==> src/rtl/uart_pkg.sv <==
// Shared UART types and elaboration helpers for the transmitter (and the future receiver).
package uart_pkg;

  typedef enum logic [2:0] {
    IDLE,
    START,
    DATA,
    PARITY,
    STOP
  } uart_tx_state_t;

  localparam int DATA_BITS_MIN = 5;
  localparam int DATA_BITS_MAX = 9;
  localparam int STOP_BITS_MIN = 1;
  localparam int STOP_BITS_MAX = 2;

  function automatic int clks_per_bit(input int clk_freq, input int baud_rate);
    return clk_freq / baud_rate;
  endfunction

endpackage

==> src/rtl/uart_tx_param_if.sv <==
// Producer-side valid/ready handshake for uart_tx_param; master = producer, slave = transmitter.
interface uart_tx_param_if #(
  parameter int DATA_BITS = 8
) ();
  logic                 tx_valid;
  logic [DATA_BITS-1:0] tx_data;
  logic                 tx_ready;
  logic                 parity_en;
  logic                 parity_odd;

  modport master (output tx_valid, tx_data, parity_en, parity_odd, input tx_ready);
  modport slave  (input tx_valid, tx_data, parity_en, parity_odd, output tx_ready);
endinterface

==> src/rtl/uart_baud_gen.sv <==
// Baud clock-enable: counts 0..CLKS_PER_BIT-1, tick on the last count, held at 0 by clear.
module uart_baud_gen #(
  parameter int CLKS_PER_BIT = 104
) (
  input  logic clk,
  input  logic rst_n,
  input  logic clear,
  output logic tick
);
  localparam int CNT_W = $clog2(CLKS_PER_BIT);
  localparam logic [CNT_W-1:0] LAST = CNT_W'(CLKS_PER_BIT - 1);

  logic [CNT_W-1:0] cnt_q;

  always_ff @(posedge clk or negedge rst_n) begin
    if (!rst_n) begin
      cnt_q <= '0;
    end else if (clear || tick) begin
      cnt_q <= '0;
    end else begin
      cnt_q <= cnt_q + 1'b1;
    end
  end

  assign tick = (cnt_q == LAST);
endmodule

==> src/rtl/uart_tx_param.sv <==
// Parametrised UART transmitter: start, DATA_BITS LSB-first, optional parity, STOP_BITS stop.
// Parity support is compiled in only when UART_TX_PARITY_EN is defined.
//
// state  | meaning
// IDLE   | line high, tx_ready=1, waiting for tx_valid
// START  | start bit (low) for one bit time
// DATA   | shifting out data bits, LSB first
// PARITY | parity bit (only with UART_TX_PARITY_EN)
// STOP   | STOP_BITS high bit times, tx_done on the final tick
module uart_tx_param
  import uart_pkg::*;
#(
  parameter int CLK_FREQ  = 1000000,
  parameter int BAUD_RATE = 9600,
  parameter int DATA_BITS = 8,
  parameter int STOP_BITS = 1
) (
  input  logic           clk,
  input  logic           rst_n,
  uart_tx_param_if.slave bus,
  output logic           tx,
  output logic           busy,
  output logic           tx_done
);
  localparam int CLKS_PER_BIT = clks_per_bit(CLK_FREQ, BAUD_RATE);
  localparam logic [3:0] LAST_DATA = 4'(DATA_BITS - 1);
  localparam logic [3:0] LAST_STOP = 4'(STOP_BITS - 1);

  if (CLKS_PER_BIT < 2) begin : g_bad_baud
    $error("uart_tx_param: CLK_FREQ/BAUD_RATE must be at least 2");
  end
  if (DATA_BITS < DATA_BITS_MIN || DATA_BITS > DATA_BITS_MAX) begin : g_bad_data
    $error("uart_tx_param: DATA_BITS out of range");
  end
  if (STOP_BITS < STOP_BITS_MIN || STOP_BITS > STOP_BITS_MAX) begin : g_bad_stop
    $error("uart_tx_param: STOP_BITS out of range");
  end

  uart_tx_state_t       state_q, state_d;
  logic [DATA_BITS-1:0] shift_q, shift_d;
  logic [3:0]           bit_cnt_q, bit_cnt_d;
  logic                 tx_q, tx_d;
  logic                 ready_q, busy_q, done_q, done_d;
  logic                 tick;

`ifdef UART_TX_PARITY_EN
  logic par_act_q, par_act_d, par_bit_q, par_bit_d;
`else
  logic unused_parity_cfg;
  assign unused_parity_cfg = bus.parity_en ^ bus.parity_odd;
`endif

  // Counter is held clear while idle so the first bit after accept is a full bit time.
  uart_baud_gen #(.CLKS_PER_BIT(CLKS_PER_BIT)) u_baud (
    .clk  (clk),
    .rst_n(rst_n),
    .clear(state_q == IDLE),
    .tick (tick)
  );

  always_comb begin
    state_d   = state_q;
    shift_d   = shift_q;
    bit_cnt_d = bit_cnt_q;
    tx_d      = tx_q;
    done_d    = 1'b0;
`ifdef UART_TX_PARITY_EN
    par_act_d = par_act_q;
    par_bit_d = par_bit_q;
`endif
    case (state_q)
      IDLE: begin
        if (bus.tx_valid && ready_q) begin
          state_d   = START;
          shift_d   = bus.tx_data;
          bit_cnt_d = '0;
          tx_d      = 1'b0;
`ifdef UART_TX_PARITY_EN
          par_act_d = bus.parity_en;
          par_bit_d = (^bus.tx_data) ^ bus.parity_odd;
`endif
        end
      end
      START: begin
        if (tick) begin
          state_d = DATA;
          tx_d    = shift_q[0];
        end
      end
      DATA: begin
        if (tick) begin
          shift_d = shift_q >> 1;
          if (bit_cnt_q == LAST_DATA) begin
            bit_cnt_d = '0;
            state_d   = STOP;
            tx_d      = 1'b1;
`ifdef UART_TX_PARITY_EN
            if (par_act_q) begin
              state_d = PARITY;
              tx_d    = par_bit_q;
            end
`endif
          end else begin
            bit_cnt_d = bit_cnt_q + 1'b1;
            tx_d      = shift_q[1];
          end
        end
      end
`ifdef UART_TX_PARITY_EN
      PARITY: begin
        if (tick) begin
          state_d = STOP;
          tx_d    = 1'b1;
        end
      end
`endif
      STOP: begin
        if (tick) begin
          tx_d = 1'b1;
          if (bit_cnt_q == LAST_STOP) begin
            state_d   = IDLE;
            bit_cnt_d = '0;
            done_d    = 1'b1;
          end else begin
            bit_cnt_d = bit_cnt_q + 1'b1;
          end
        end
      end
      default: begin
        state_d = IDLE;
        tx_d    = 1'b1;
      end
    endcase
  end

  always_ff @(posedge clk or negedge rst_n) begin
    if (!rst_n) begin
      state_q   <= IDLE;
      shift_q   <= '0;
      bit_cnt_q <= '0;
      tx_q      <= 1'b1;
      ready_q   <= 1'b1;
      busy_q    <= 1'b0;
      done_q    <= 1'b0;
    end else begin
      state_q   <= state_d;
      shift_q   <= shift_d;
      bit_cnt_q <= bit_cnt_d;
      tx_q      <= tx_d;
      ready_q   <= (state_d == IDLE);
      busy_q    <= (state_d != IDLE);
      done_q    <= done_d;
    end
  end

`ifdef UART_TX_PARITY_EN
  always_ff @(posedge clk or negedge rst_n) begin
    if (!rst_n) begin
      par_act_q <= 1'b0;
      par_bit_q <= 1'b0;
    end else begin
      par_act_q <= par_act_d;
      par_bit_q <= par_bit_d;
    end
  end
`endif

  assign bus.tx_ready = ready_q;
  assign tx           = tx_q;
  assign busy         = busy_q;
  assign tx_done      = done_q;
endmodule

==> src/flat_wrapper.sv <==
// flat-port wrapper written by rule: the top's interface ports become plain ports
module uart_tx_param_flat import uart_pkg::*;
#(
  parameter int CLK_FREQ  = 1000000,
  parameter int BAUD_RATE = 9600,
  parameter int DATA_BITS = 8,
  parameter int STOP_BITS = 1
)
  (clk, rst_n, tx, busy, tx_done, bus_tx_valid, bus_tx_data, bus_parity_en, bus_parity_odd, bus_tx_ready);
  uart_tx_param_if #(.DATA_BITS(DATA_BITS)) bus_i ();
  input  logic clk;
  input  logic rst_n;
  output logic tx;
  output logic busy;
  output logic tx_done;
  input wire logic [$bits(bus_i.tx_valid)-1:0] bus_tx_valid;
  input wire logic [$bits(bus_i.tx_data)-1:0] bus_tx_data;
  input wire logic [$bits(bus_i.parity_en)-1:0] bus_parity_en;
  input wire logic [$bits(bus_i.parity_odd)-1:0] bus_parity_odd;
  output wire logic [$bits(bus_i.tx_ready)-1:0] bus_tx_ready;
  assign bus_i.tx_valid = bus_tx_valid;
  assign bus_i.tx_data = bus_tx_data;
  assign bus_i.parity_en = bus_parity_en;
  assign bus_i.parity_odd = bus_parity_odd;
  assign bus_tx_ready = bus_i.tx_ready;
  uart_tx_param #(.CLK_FREQ(CLK_FREQ), .BAUD_RATE(BAUD_RATE), .DATA_BITS(DATA_BITS), .STOP_BITS(STOP_BITS)) u_core (.clk(clk), .rst_n(rst_n), .bus(bus_i), .tx(tx), .busy(busy), .tx_done(tx_done));
endmodule
==> config.mk <==
export PLATFORM = ihp-sg13g2
export DESIGN_NAME = uart_tx_param_flat
export DESIGN_NICKNAME = d
export VERILOG_FILES = /design/src/rtl/uart_pkg.sv /design/src/rtl/uart_tx_param_if.sv /design/src/rtl/uart_baud_gen.sv /design/src/rtl/uart_tx_param.sv /design/src/flat_wrapper.sv
export SDC_FILE = /design/constraint.sdc
export NUM_CORES = 1
export LEC_CHECK = 0
export BUFFER_PORTS_ARGS = -buffer_cell sg13g2_buf_2
export CAP_MARGIN = 40
export CORE_AREA = 18 18 92 95
export DETAILED_ROUTE_END_ITERATION = 10
export DIE_AREA = 0 0 110 113
export PLACE_DENSITY = 0.72
export SLEW_MARGIN = 5
export SYNTH_ARGS = -nofsm -noshare
export SYNTH_HDL_FRONTEND = slang
export SYNTH_HIERARCHICAL = 1
export SYNTH_SLANG_ARGS = --single-unit
==> constraint.sdc <==
create_clock -name clk -period 1.25 [get_ports clk]
set_input_delay 0.25 -clock clk [delete_from_list [all_inputs] [get_ports clk]]
set_output_delay 0.25 -clock clk [all_outputs]
set_load 0.05 [all_outputs]
==> results of run 1 <==
## cells by family after synthesis
| group | Yosys count | share of synthesized area |
|---|---|---|
| compound gates | 29 | 0.1108 |
| xor+xnor | 6 | 0.03327 |
| buf+inv | 13 | 0.05267 |
| flops | 26 | 0.4865 |
| mux | 16 | 0.1116 |
| simple gates | 55 | 0.2051 |
## critical path, delay by kind of cell (launching register included)
family | cells | cell delay [ns]
and+or+nand+nor | 3 | 0.44
buffers and inverters | 2 | 0.22
DFF | 1 | 0.22
AOI/OAI and AO/OA | 2 | 0.16
## per-stage QoR
stage	instance area (sq um)	utilization
after CTS	2872	0.5173
after global routing	2905	0.5232
after floorplan	2625	-
final	2905	0.5232
after detailed placement	2789	0.5023
after global placement	2789	0.5023
## flip-flops by register name (all words and copies together) (netlist names)
signal and cells:
u_core/bus.tx_ready 1, u_core/tx_done 1, u_core/u_baud/cnt_q 7, u_core/state_q 3, u_core/busy 1, u_core/tx 1, u_core/shift_q 8, u_core/bit_cnt_q 4
## cell usage after synthesis, types with 2 or more instances
cell type  count
nand4_1        5
dfrbpq_1      26
nand2b_1       5
a21o_1         3
nor2b_2        2
buf_4          2
nand3_1        5
nor2_1         6
nand3b_1       5
o21ai_1       16
a22oi_1        3
a21oi_1        5
nor3_1         2
mux2_1        15
a221oi_1       2
nand2_1        8
inv_1          7
and2_1         3
xnor2_1        2
xor2_1         4
nor2b_1        5
or3_1          3
buf_2          2
## worst paths after layout
check	from	to	depth (start not counted)
setup / recovery	u_core/u_baud/cnt_q[5]	u_core/bus.tx_ready	7
hold / removal	bus_tx_data[7]	u_core/shift_q[7]	3
setup reg to reg	u_core/u_baud/cnt_q[5]	u_core/bus.tx_ready	7
hold reg to reg	u_core/shift_q[6]	u_core/shift_q[6]	1
max in group asynchronous	rst_n	u_core/tx	2
min in group asynchronous	rst_n	u_core/bit_cnt_q[1]	1
## layer usage
| layer | share of wire | vias up | track usage |
|---|---|---|---|
| Metal1 | - | 602 | - |
| Metal2 | 0.59 | 509 | 0.1605 |
| Metal3 | 0.35 | 55 | 0.07137 |
| Metal4 | 0.062 | 0 | 0 |
| Metal5 | 0 | - | 0 |
## final cells by class
class,count,area share
Clock buffer,5,0.02498
Clock inverter,2,0.003748
Inverter,8,0.01562
Multi-Input combinational cell,106,0.4235
Sequential cell,26,0.4385
Timing Repair Buffer,33,0.09369
## report_power, final
| group | total [uW] | internal, uW | switching, uW |
|---|---|---|---|
| sequential | 1520 | 1430 | 91.8 |
| combinational | 480 | 224 | 257 |
| clock | 339 | 153 | 186 |
| total | 2340 | 1810 | 535 |
## timing repair
action	in CTS	in global routing
setup buffers	0	2
hold endpoints to repair	0	0
resized for setup	0	3
hold buffers	0	0
setup endpoints to repair	0	10
==> impl_metrics.yaml, run 1 <==
sta:
  fin_crit_ns: 1.162
  fanout_violations: 0
  finalCritPeriodShare: 0.9298
  clock-skew-final_ns: 0.004252
  timing.max_slew.rel_slack: 0.9000
  finalWorstSetupSlack_ns: 0.08773
  report.final.hold_viol_count: 0
  hold_ws_ns: 0.2220
  timing.final.max_slew_violations: 0
  totalNegativeSetupSlack_ns: 0
  worst_pin_slew_ns: 0.2508
  setup_viol_count_final: 0
  max_freq_mhz: 860.4
finish:
  post_route_cells_drive_above_1_share: 0.1833
  layout.cells.most_common_list: "dfrbpq_1, buf_2, o21ai_1"
  instances_no_fill: 180
  antenna_cells_inserted: 0
  area_growth_pct: 10.95
  total_area_of_multi_input_combinational_cells_sq_um: 1230
  nNetsFinal: 193
  final-seq-area_sq_um: 1274
  mostFrequentLayoutCell: "dfrbpq_1"
  layout.filler_cells: 319
job:
  max-cap-violations: 0
clock_tree:
  root_buffer: "buf_4"
  cts-buffers-inserted: 5
  clk_path_buf_depth: 2
  htree_num_levels: 2
  clkSinkCount: 26
  cts_tree: "built"
  clkLatencyLatePin_ns: 0.20
  clkSlewWorstSetupHoldPaths_ns: 0.05
yosys:
  synth-warning-count: 5
  mappedNetlistNets: 158
  syn-cell-area_sq_um: 2618
  syn_inst: 145
  post_synth.cell_area_avg_sq_um: 18.06
  post_synthesis_sequential_element_count: 26
  yosysTopAreaCell: "dfrbpq_1"
  synth_seq_area_share: 0.4865
  netlist_top_cells_area: "dfrbpq_1, mux2_1, o21ai_1"
  synth.lib_cells_used.distinct: 32
  synthFlopType: "dfrbpq_1"
  synth_top_area_share: 0.4865
power:
  total_power_uw: 2344
  cellLeakagePower_uw: 0.1790
  cellPowerDensity_nw_per_um2: 806.9
  ir_drop_uv: 4444
setup_path:
  crit_type: "register to register"
  rrSetupSlack_ns: 0.09
  crit_arrival_ns: 1.24
  crit_path_end_kind: "register"
  critical_path.startpoint_type: "register"
  critical_path.slowest_cell: "dfrbpq_1"
  worstPathCellList: "nand3b_1, nor3_2, buf_2, inv_1, or3_1, a21oi_2, o21ai_1"
  worst_ep_required_time_ns: 1.33
  worstPathMaxFanout: 6
  max_stage_delay_ns: 0.22
floorplanning:
  die_w_um: 110
  dieArea_sq_um: 12430
  initial_core_util: 0.4716
  fp_rows: 20
  floorplan.tapcells: 0
  coreArea_sq_um: 5552
  io-pin-count: 17
  die-height_um: 113
placement:
  post_detail_place_hpwl_um: 3493
  dpl_worst_slack_ns: 0.06171
  routabilityCongestion: 0.4502
  placed_insts: 171
  port-buffer-count: 14
route:
  post_drt_wl_per_cell_um: 25.38
  post-route-drc-count: 0
  antenna_violating_nets_post_route: 0
  totalWireLength_um: 4569
  drt_pass1_iterations: 4
  detail_route.iter0.violations: 83
  dr_total_vias: 1166
  post_drt_via_cell_ratio: 6.478
  routed-wl-metal3_um: 1609
  detailroute.wirelength.metal4_um: 281
  metal2Wirelength_um: 2678
global_routing:
  grt_first_pass_wirelength_um: 7279
  track_usage: 0.05445
  grt_pass1_vias: 1179
  grt_antenna_before_repair: 0
  grt_overflow_total: 0
  grt_max_degree: 9
worst_hold_path:
  holdCritPathClass: "input port to register"
run_status:
  status: "finished clean"
Note: power is estimated with default switching activity, not from simulation.
==> run 2, diff against run 1 <==
--- a/config.mk
+++ b/config.mk
@@ -5,13 +5,13 @@
 export SDC_FILE = /design/constraint.sdc
 export NUM_CORES = 1
 export LEC_CHECK = 0
-export BUFFER_PORTS_ARGS = -buffer_cell sg13g2_buf_2
 export CAP_MARGIN = 40
 export CORE_AREA = 18 18 92 95
 export DETAILED_ROUTE_END_ITERATION = 10
 export DIE_AREA = 0 0 110 113
-export PLACE_DENSITY = 0.72
-export SLEW_MARGIN = 5
+export DONT_BUFFER_PORTS = 1
+export PLACE_DENSITY = 0.68
+export SLEW_MARGIN = 30
 export SYNTH_ARGS = -nofsm -noshare
 export SYNTH_HDL_FRONTEND = slang
 export SYNTH_HIERARCHICAL = 1
==> impl_metrics.yaml, run 2 (synthesized netlist as in run 1, its figures left out) <==
sta:
  fanout_violations: 0
  max_freq_mhz: 852.0
  totalNegativeSetupSlack_ns: 0
  worst_pin_slew_ns: 0.2497
  timing.max_slew.rel_slack: 0.9004
  finalCritPeriodShare: 0.9390
  setup_viol_count_final: 0
  report.final.hold_viol_count: 0
  clock-skew-final_ns: 0.007654
  timing.final.max_slew_violations: 0
  fin_crit_ns: 1.174
  rsz0062_at_grt: "false"
clock_tree:
  htree_num_levels: 2
  clkSlewWorstSetupHoldPaths_ns: 0.05
  clkSinkCount: 26
  clk_path_buf_depth: 2
  clkLatencyLatePin_ns: 0.20
  cts-buffers-inserted: 5
  root_buffer: "buf_4"
  cts_hold_repair.buffers: 0
  cts_tree: "built"
global_routing:
  grt_first_pass_wirelength_um: 6724
  grt_pass1_vias: 1121
  grt_util_metal3: 0.06647
  grt_max_degree: 27
  grt_overflow_total: 0
  grtUsagemetal2: 0.1439
  grt.busiest_layer: "Metal2"
  global_route.usage.metal4: 0
  track_usage: 0.04954
  grt_antenna_before_repair: 0
finish:
  fin_area_sq_um: 2751
  max_flop_register: "u_core/shift_q"
  reg_top3: "u_core/shift_q x8, u_core/u_baud/cnt_q x7, u_core/bit_cnt_q x4"
  layout.cells.most_common_list: "dfrbpq_1, o21ai_1, buf_1"
  mostFrequentLayoutCell: "dfrbpq_1"
  post_route_cells_drive_above_1_share: 0.09091
  antenna_cells_inserted: 0
  number_of_flip_flops_under_the_largest_register_name: 8
  area_growth_pct: 5.059
  nNetsFinal: 178
floorplanning:
  coreArea_sq_um: 5552
  dieArea_sq_um: 12430
  die-height_um: 113
  initial_core_util: 0.4716
  io-pin-count: 17
  fp_rows: 20
  die_w_um: 110
  floorplan.tapcells: 0
setup_path:
  timing.reg2reg.worst_path_depth: 7
  crit_arrival_ns: 1.25
  crit_type: "register to register"
  critical_path.startpoint_type: "register"
  crit_path_end_kind: "register"
  rrSetupSlack_ns: 0.08
  worstPathMaxFanout: 7
  r2r_startpoint: "u_core/u_baud/cnt_q[6]"
  worst_ep_required_time_ns: 1.33
  rr_endpoint: "u_core/shift_q[4]"
  worstSetupStartpoint: "u_core/u_baud/cnt_q[6]"
placement:
  routabilityCongestion: 0.4428
  post_detail_place_hpwl_um: 2960
  placed_cell_area_sq_um: 2638
  port-buffer-count: 0
route:
  post_drt_via_cell_ratio: 6.661
  post-route-drc-count: 0
  dr_total_vias: 1099
  totalWireLength_um: 4019
  drt_pass1_iterations: 4
  antenna_violating_nets_post_route: 0
  detail_route.iter0.violations: 76
  post_drt_wl_per_cell_um: 24.36
power:
  ir_drop_uv: 2848
  cellLeakagePower_uw: 0.1902
  total_power_uw: 2272
  cellPowerDensity_nw_per_um2: 826.1
run_status:
  status: "finished clean"
job:
  max-cap-violations: 0
worst_hold_path:
  holdCritPathClass: "input port to asynchronous set/reset pin"
## run 2: changes by cell type in the layout (fill, tap and decap cells not counted)
| cell | before | now |
|---|---|---|
| a21oi_1 | 4 | 5 |
| buf_2 | 18 | 2 |
| nor4_1 | 0 | 1 |
| buf_1 | 15 | 16 |
| a21oi_2 | 1 | 0 |
| nor4_2 | 1 | 0 |
## run 2: layer usage
metal / up-vias / wire [um]
Metal1: 575 / -
Metal2: 504 / 2382
Metal3: 20 / 1594
Metal4: 0 / 42
Metal5: - / 0
## run 2: metrics by stage
| stage | cells | utilization | hold slack (ns) | worst slack (ns) |
|---|---|---|---|---|
| after floorplan | 145 | - | 0.2971 | 0.08446 |
| after global routing | 165 | 0.4954 | 0.1361 | 0.008533 |
| after detailed placement | 154 | 0.4752 | 0.3121 | 0.07836 |
| final | 165 | 0.4954 | 0.1458 | 0.07628 |
| after CTS | 161 | 0.4902 | 0.1507 | 0.06525 |
| after global placement | 154 | 0.4752 | 0.3101 | 0.1321 |
## run 2: what timing repair did
action,CTS,global route
gates resized for setup,0,0
setup buffers,0,4
endpoints found under the setup margin,0,4
## run 2: how the worst max path moves through the flow
stage	to	slack [ns]	cells after the start
final	u_core/shift_q[4]	0.08	7
after global routing	u_core/busy	0.009	7
after CTS	u_core/shift_q[2]	0.07	7
after detailed placement	u_core/busy	0.08	7
after global placement	u_core/busy	0.13	7
after floorplan	u_core/shift_q[1]	0.08	7
## run 2: worst max-delay path, stage by stage, from the launching register on
cell      delay (ns)
dfrbpq_1        0.22
nand3b_1        0.14
nor3_2          0.12
nand2_1         0.07
o21ai_1         0.06
nand3b_1        0.10
buf_1           0.17
mux2_1          0.17
## run 2: layout make-up
type / instances / area [sq um]
clock buffer: 5 / 72.58
clock inverter: 2 / 10.89
fill: 306 / 2801
inverter: 8 / 45.36
multi-input combinational: 106 / 1214
sequential: 26 / 1274
timing repair buffer: 18 / 134.3
## run 2: where the power goes
| part | internal, uW | total (uW) | switching (uW) |
|---|---|---|---|
| clock | 153 | 328 | 175 |
| combinational | 200 | 413 | 214 |
| sequential | 1430 | 1530 | 96.9 |
==> run 3, diff against run 2 <==
--- a/config.mk
+++ b/config.mk
@@ -6,11 +6,10 @@
 export NUM_CORES = 1
 export LEC_CHECK = 0
 export CAP_MARGIN = 40
-export CORE_AREA = 18 18 92 95
+export CORE_AREA = 18 18 96 99
 export DETAILED_ROUTE_END_ITERATION = 10
-export DIE_AREA = 0 0 110 113
+export DIE_AREA = 0 0 114 117
 export DONT_BUFFER_PORTS = 1
-export PLACE_DENSITY = 0.68
 export SLEW_MARGIN = 30
 export SYNTH_ARGS = -nofsm -noshare
 export SYNTH_HDL_FRONTEND = slang
==> constraint.sdc (replaced) <==
create_clock -name clk -period 1.2 [get_ports clk]
set_input_delay 0.24 -clock clk [delete_from_list [all_inputs] [get_ports clk]]
set_output_delay 0.24 -clock clk [all_outputs]
set_load 0.05 [all_outputs]
==> impl_metrics.yaml, run 3 (synthesized netlist as in run 1, its figures left out) <==
route:
  detail_route.iter0.violations: 100
  antenna_violating_nets_post_route: 0
  routed-wl-metal3_um: 1718
  post_drt_via_cell_ratio: 6.572
  drt_pass1_iterations: 4
  totalWireLength_um: 4284
  post_drt_wl_per_cell_um: 24.76
  metal2Wirelength_um: 2479
  post-route-drc-count: 0
  dr_total_vias: 1137
  maxUsedRoutingLayer: "Metal4"
  detailroute.wirelength.metal4_um: 86
global_routing:
  grt_pass1_vias: 1114
  grt_first_pass_wirelength_um: 6645
  grt_max_degree: 27
  grt_antenna_before_repair: 0
  track_usage: 0.04562
  grt_overflow_total: 0
sta:
  timing.max_slew.rel_slack: 0.8996
  rsz0062_at_grt: "true"
  finalWorstSetupSlack_ns: 0.001535
  clock-skew-final_ns: 0.008404
  fanout_violations: 0
  setup_viol_count_final: 0
  worst_pin_slew_ns: 0.2516
  fin_crit_ns: 1.198
  finalCritPeriodShare: 0.9987
  timing.final.max_slew_violations: 0
  report.final.hold_viol_count: 0
  max_freq_mhz: 834.4
floorplanning:
  io-pin-count: 17
  coreArea_sq_um: 6173
  die-height_um: 117
  floorplan.tapcells: 0
  dieArea_sq_um: 13340
  die_w_um: 114
  initial_core_util: 0.4242
  fp_rows: 21
finish:
  antenna_cells_inserted: 0
  layout.cells.most_common_list: "dfrbpq_1, buf_1, o21ai_1"
  mostFrequentLayoutCell: "dfrbpq_1"
  reg_top3: "u_core/shift_q x8, u_core/u_baud/cnt_q x7, u_core/bit_cnt_q x4"
  layout.filler_cells: 367
  nNetsFinal: 186
  final_util: 0.4588
  number_of_flip_flops_under_the_largest_register_name: 8
  area_growth_pct: 8.177
  max_flop_register: "u_core/shift_q"
  post_route_cells_drive_above_1_share: 0.09827
clock_tree:
  clk_path_buf_depth: 2
  cts-buffers-inserted: 5
  clkSlewWorstSetupHoldPaths_ns: 0.05
  clkSinkCount: 26
  root_buffer: "buf_4"
  cts_hold_repair.buffers: 0
  htree_num_levels: 2
  cts_tree: "built"
  clkLatencyLatePin_ns: 0.20
worst_hold_path:
  holdCritPathClass: "input port to asynchronous set/reset pin"
placement:
  post_detail_place_hpwl_um: 3114
  routabilityCongestion: 0.4391
  port-buffer-count: 0
  dpl_worst_slack_ns: -0.01680
setup_path:
  r2r_startpoint: "u_core/u_baud/cnt_q[2]"
  timing.reg2reg.worst_path_depth: 7
  worstPathMaxFanout: 5
  critPathBufInv: 2
  critical-path-top-delay-family: "compound AO/OA/AOI/OAI gates"
  critical_path.slowest_cell: "dfrbpq_1"
  critical_path.startpoint_type: "register"
  rr_endpoint: "u_core/bit_cnt_q[1]"
  max_stage_delay_ns: 0.19
  crit_path_end_kind: "register"
  worstPathCellList: "nand3_1, nor3_2, buf_2, a22oi_1, buf_1, o21ai_1, o21ai_1"
  crit_type: "register to register"
  worst_ep_required_time_ns: 1.28
  rrSetupSlack_ns: 0.002
  crit_arrival_ns: 1.28
  cpMostUsedCell: "o21ai_1"
power:
  power_frac_clock: 0.143
  cellInternalPower_uw: 1876
  power_frac_comb: 0.194
  p_switching_uw: 528.3
  cellLeakagePower_uw: 0.2223
  switching_part_of_the_total: 0.2198
  ir_drop_uv: 4877
  cellPowerDensity_nw_per_um2: 848.9
  sequentialPowerShare: 0.663
run_status:
  status: "finished clean"
job:
  max-cap-violations: 0
[run 3: cell count changes in the layout (fill, tap and decap cells not counted), sizes merged]
cell / change
buf: +8
[run 3: power groups by stage]
stage | Sequential (uW) | Combinational [uW] | Clock (uW)
global placement | 1600 | 429 | 0
CTS | 1600 | 449 | 352
floorplan | 1610 | 319 | 0
global route | 1610 | 514 | 390
detailed placement | 1610 | 443 | 0
finish | 1590 | 466 | 345
[run 3: cell type report]
cell class                      count  area, sq um  area share
Multi-Input combinational cell    106         1225      0.4324
Inverter                            8        45.36     0.01602
Sequential cell                    26         1274      0.4497
Timing Repair Buffer               26        205.0     0.07239
Clock inverter                      2        10.89    0.003844
Clock buffer                        5        72.58     0.02562
[run 3: timing repair]
action	4_1_cts	5_1_grt
pin swaps	0	8
cloned	0	0
setup buffers	0	7
endpoints found under the setup margin	1	13
gates resized for setup	1	1
[run 3: how the worst max path moves through the flow]
stage	start	end	slack (ns)	cells past startpoint
2_1_floorplan	u_core/u_baud/cnt_q[0]	u_core/shift_q[1]	0.03	7
3_5_place_dp	u_core/u_baud/cnt_q[1]	u_core/bit_cnt_q[0]	-0.02	6
5_1_grt	u_core/u_baud/cnt_q[2]	u_core/bit_cnt_q[1]	-0.08	6
6_report	u_core/u_baud/cnt_q[2]	u_core/bit_cnt_q[1]	0.002	7
4_1_cts	u_core/u_baud/cnt_q[1]	u_core/bit_cnt_q[1]	-0.005	6
3_3_place_gp	u_core/u_baud/cnt_q[0]	u_core/bit_cnt_q[0]	0.07	6
[run 3: metrics by stage]
| step | power, uW | cells | hold WS [ns] | TNS, ns | cell area (sq um) |
|---|---|---|---|---|---|
| 3_3_place_gp | 2030 | 159 | 0.3100 | 0 | 2682 |
| 2_1_floorplan | 1931 | 145 | 0.2971 | 0 | 2625 |
| 4_1_cts | 2398 | 166 | 0.1398 | -0.004591 | 2776 |
| 5_1_grt | 2513 | 173 | 0.1204 | -0.2847 | 2832 |
| 3_5_place_dp | 2056 | 159 | 0.3098 | -0.01680 | 2682 |
| 6_report | 2404 | 173 | 0.1353 | 0 | 2832 |
[run 3: per-layer routing]
metal | vias up | GRT usage
Metal5 | - | 0
Metal2 | 526 | 0.1157
Metal1 | 589 | -
Metal4 | 0 | 0
Metal3 | 22 | 0.07085
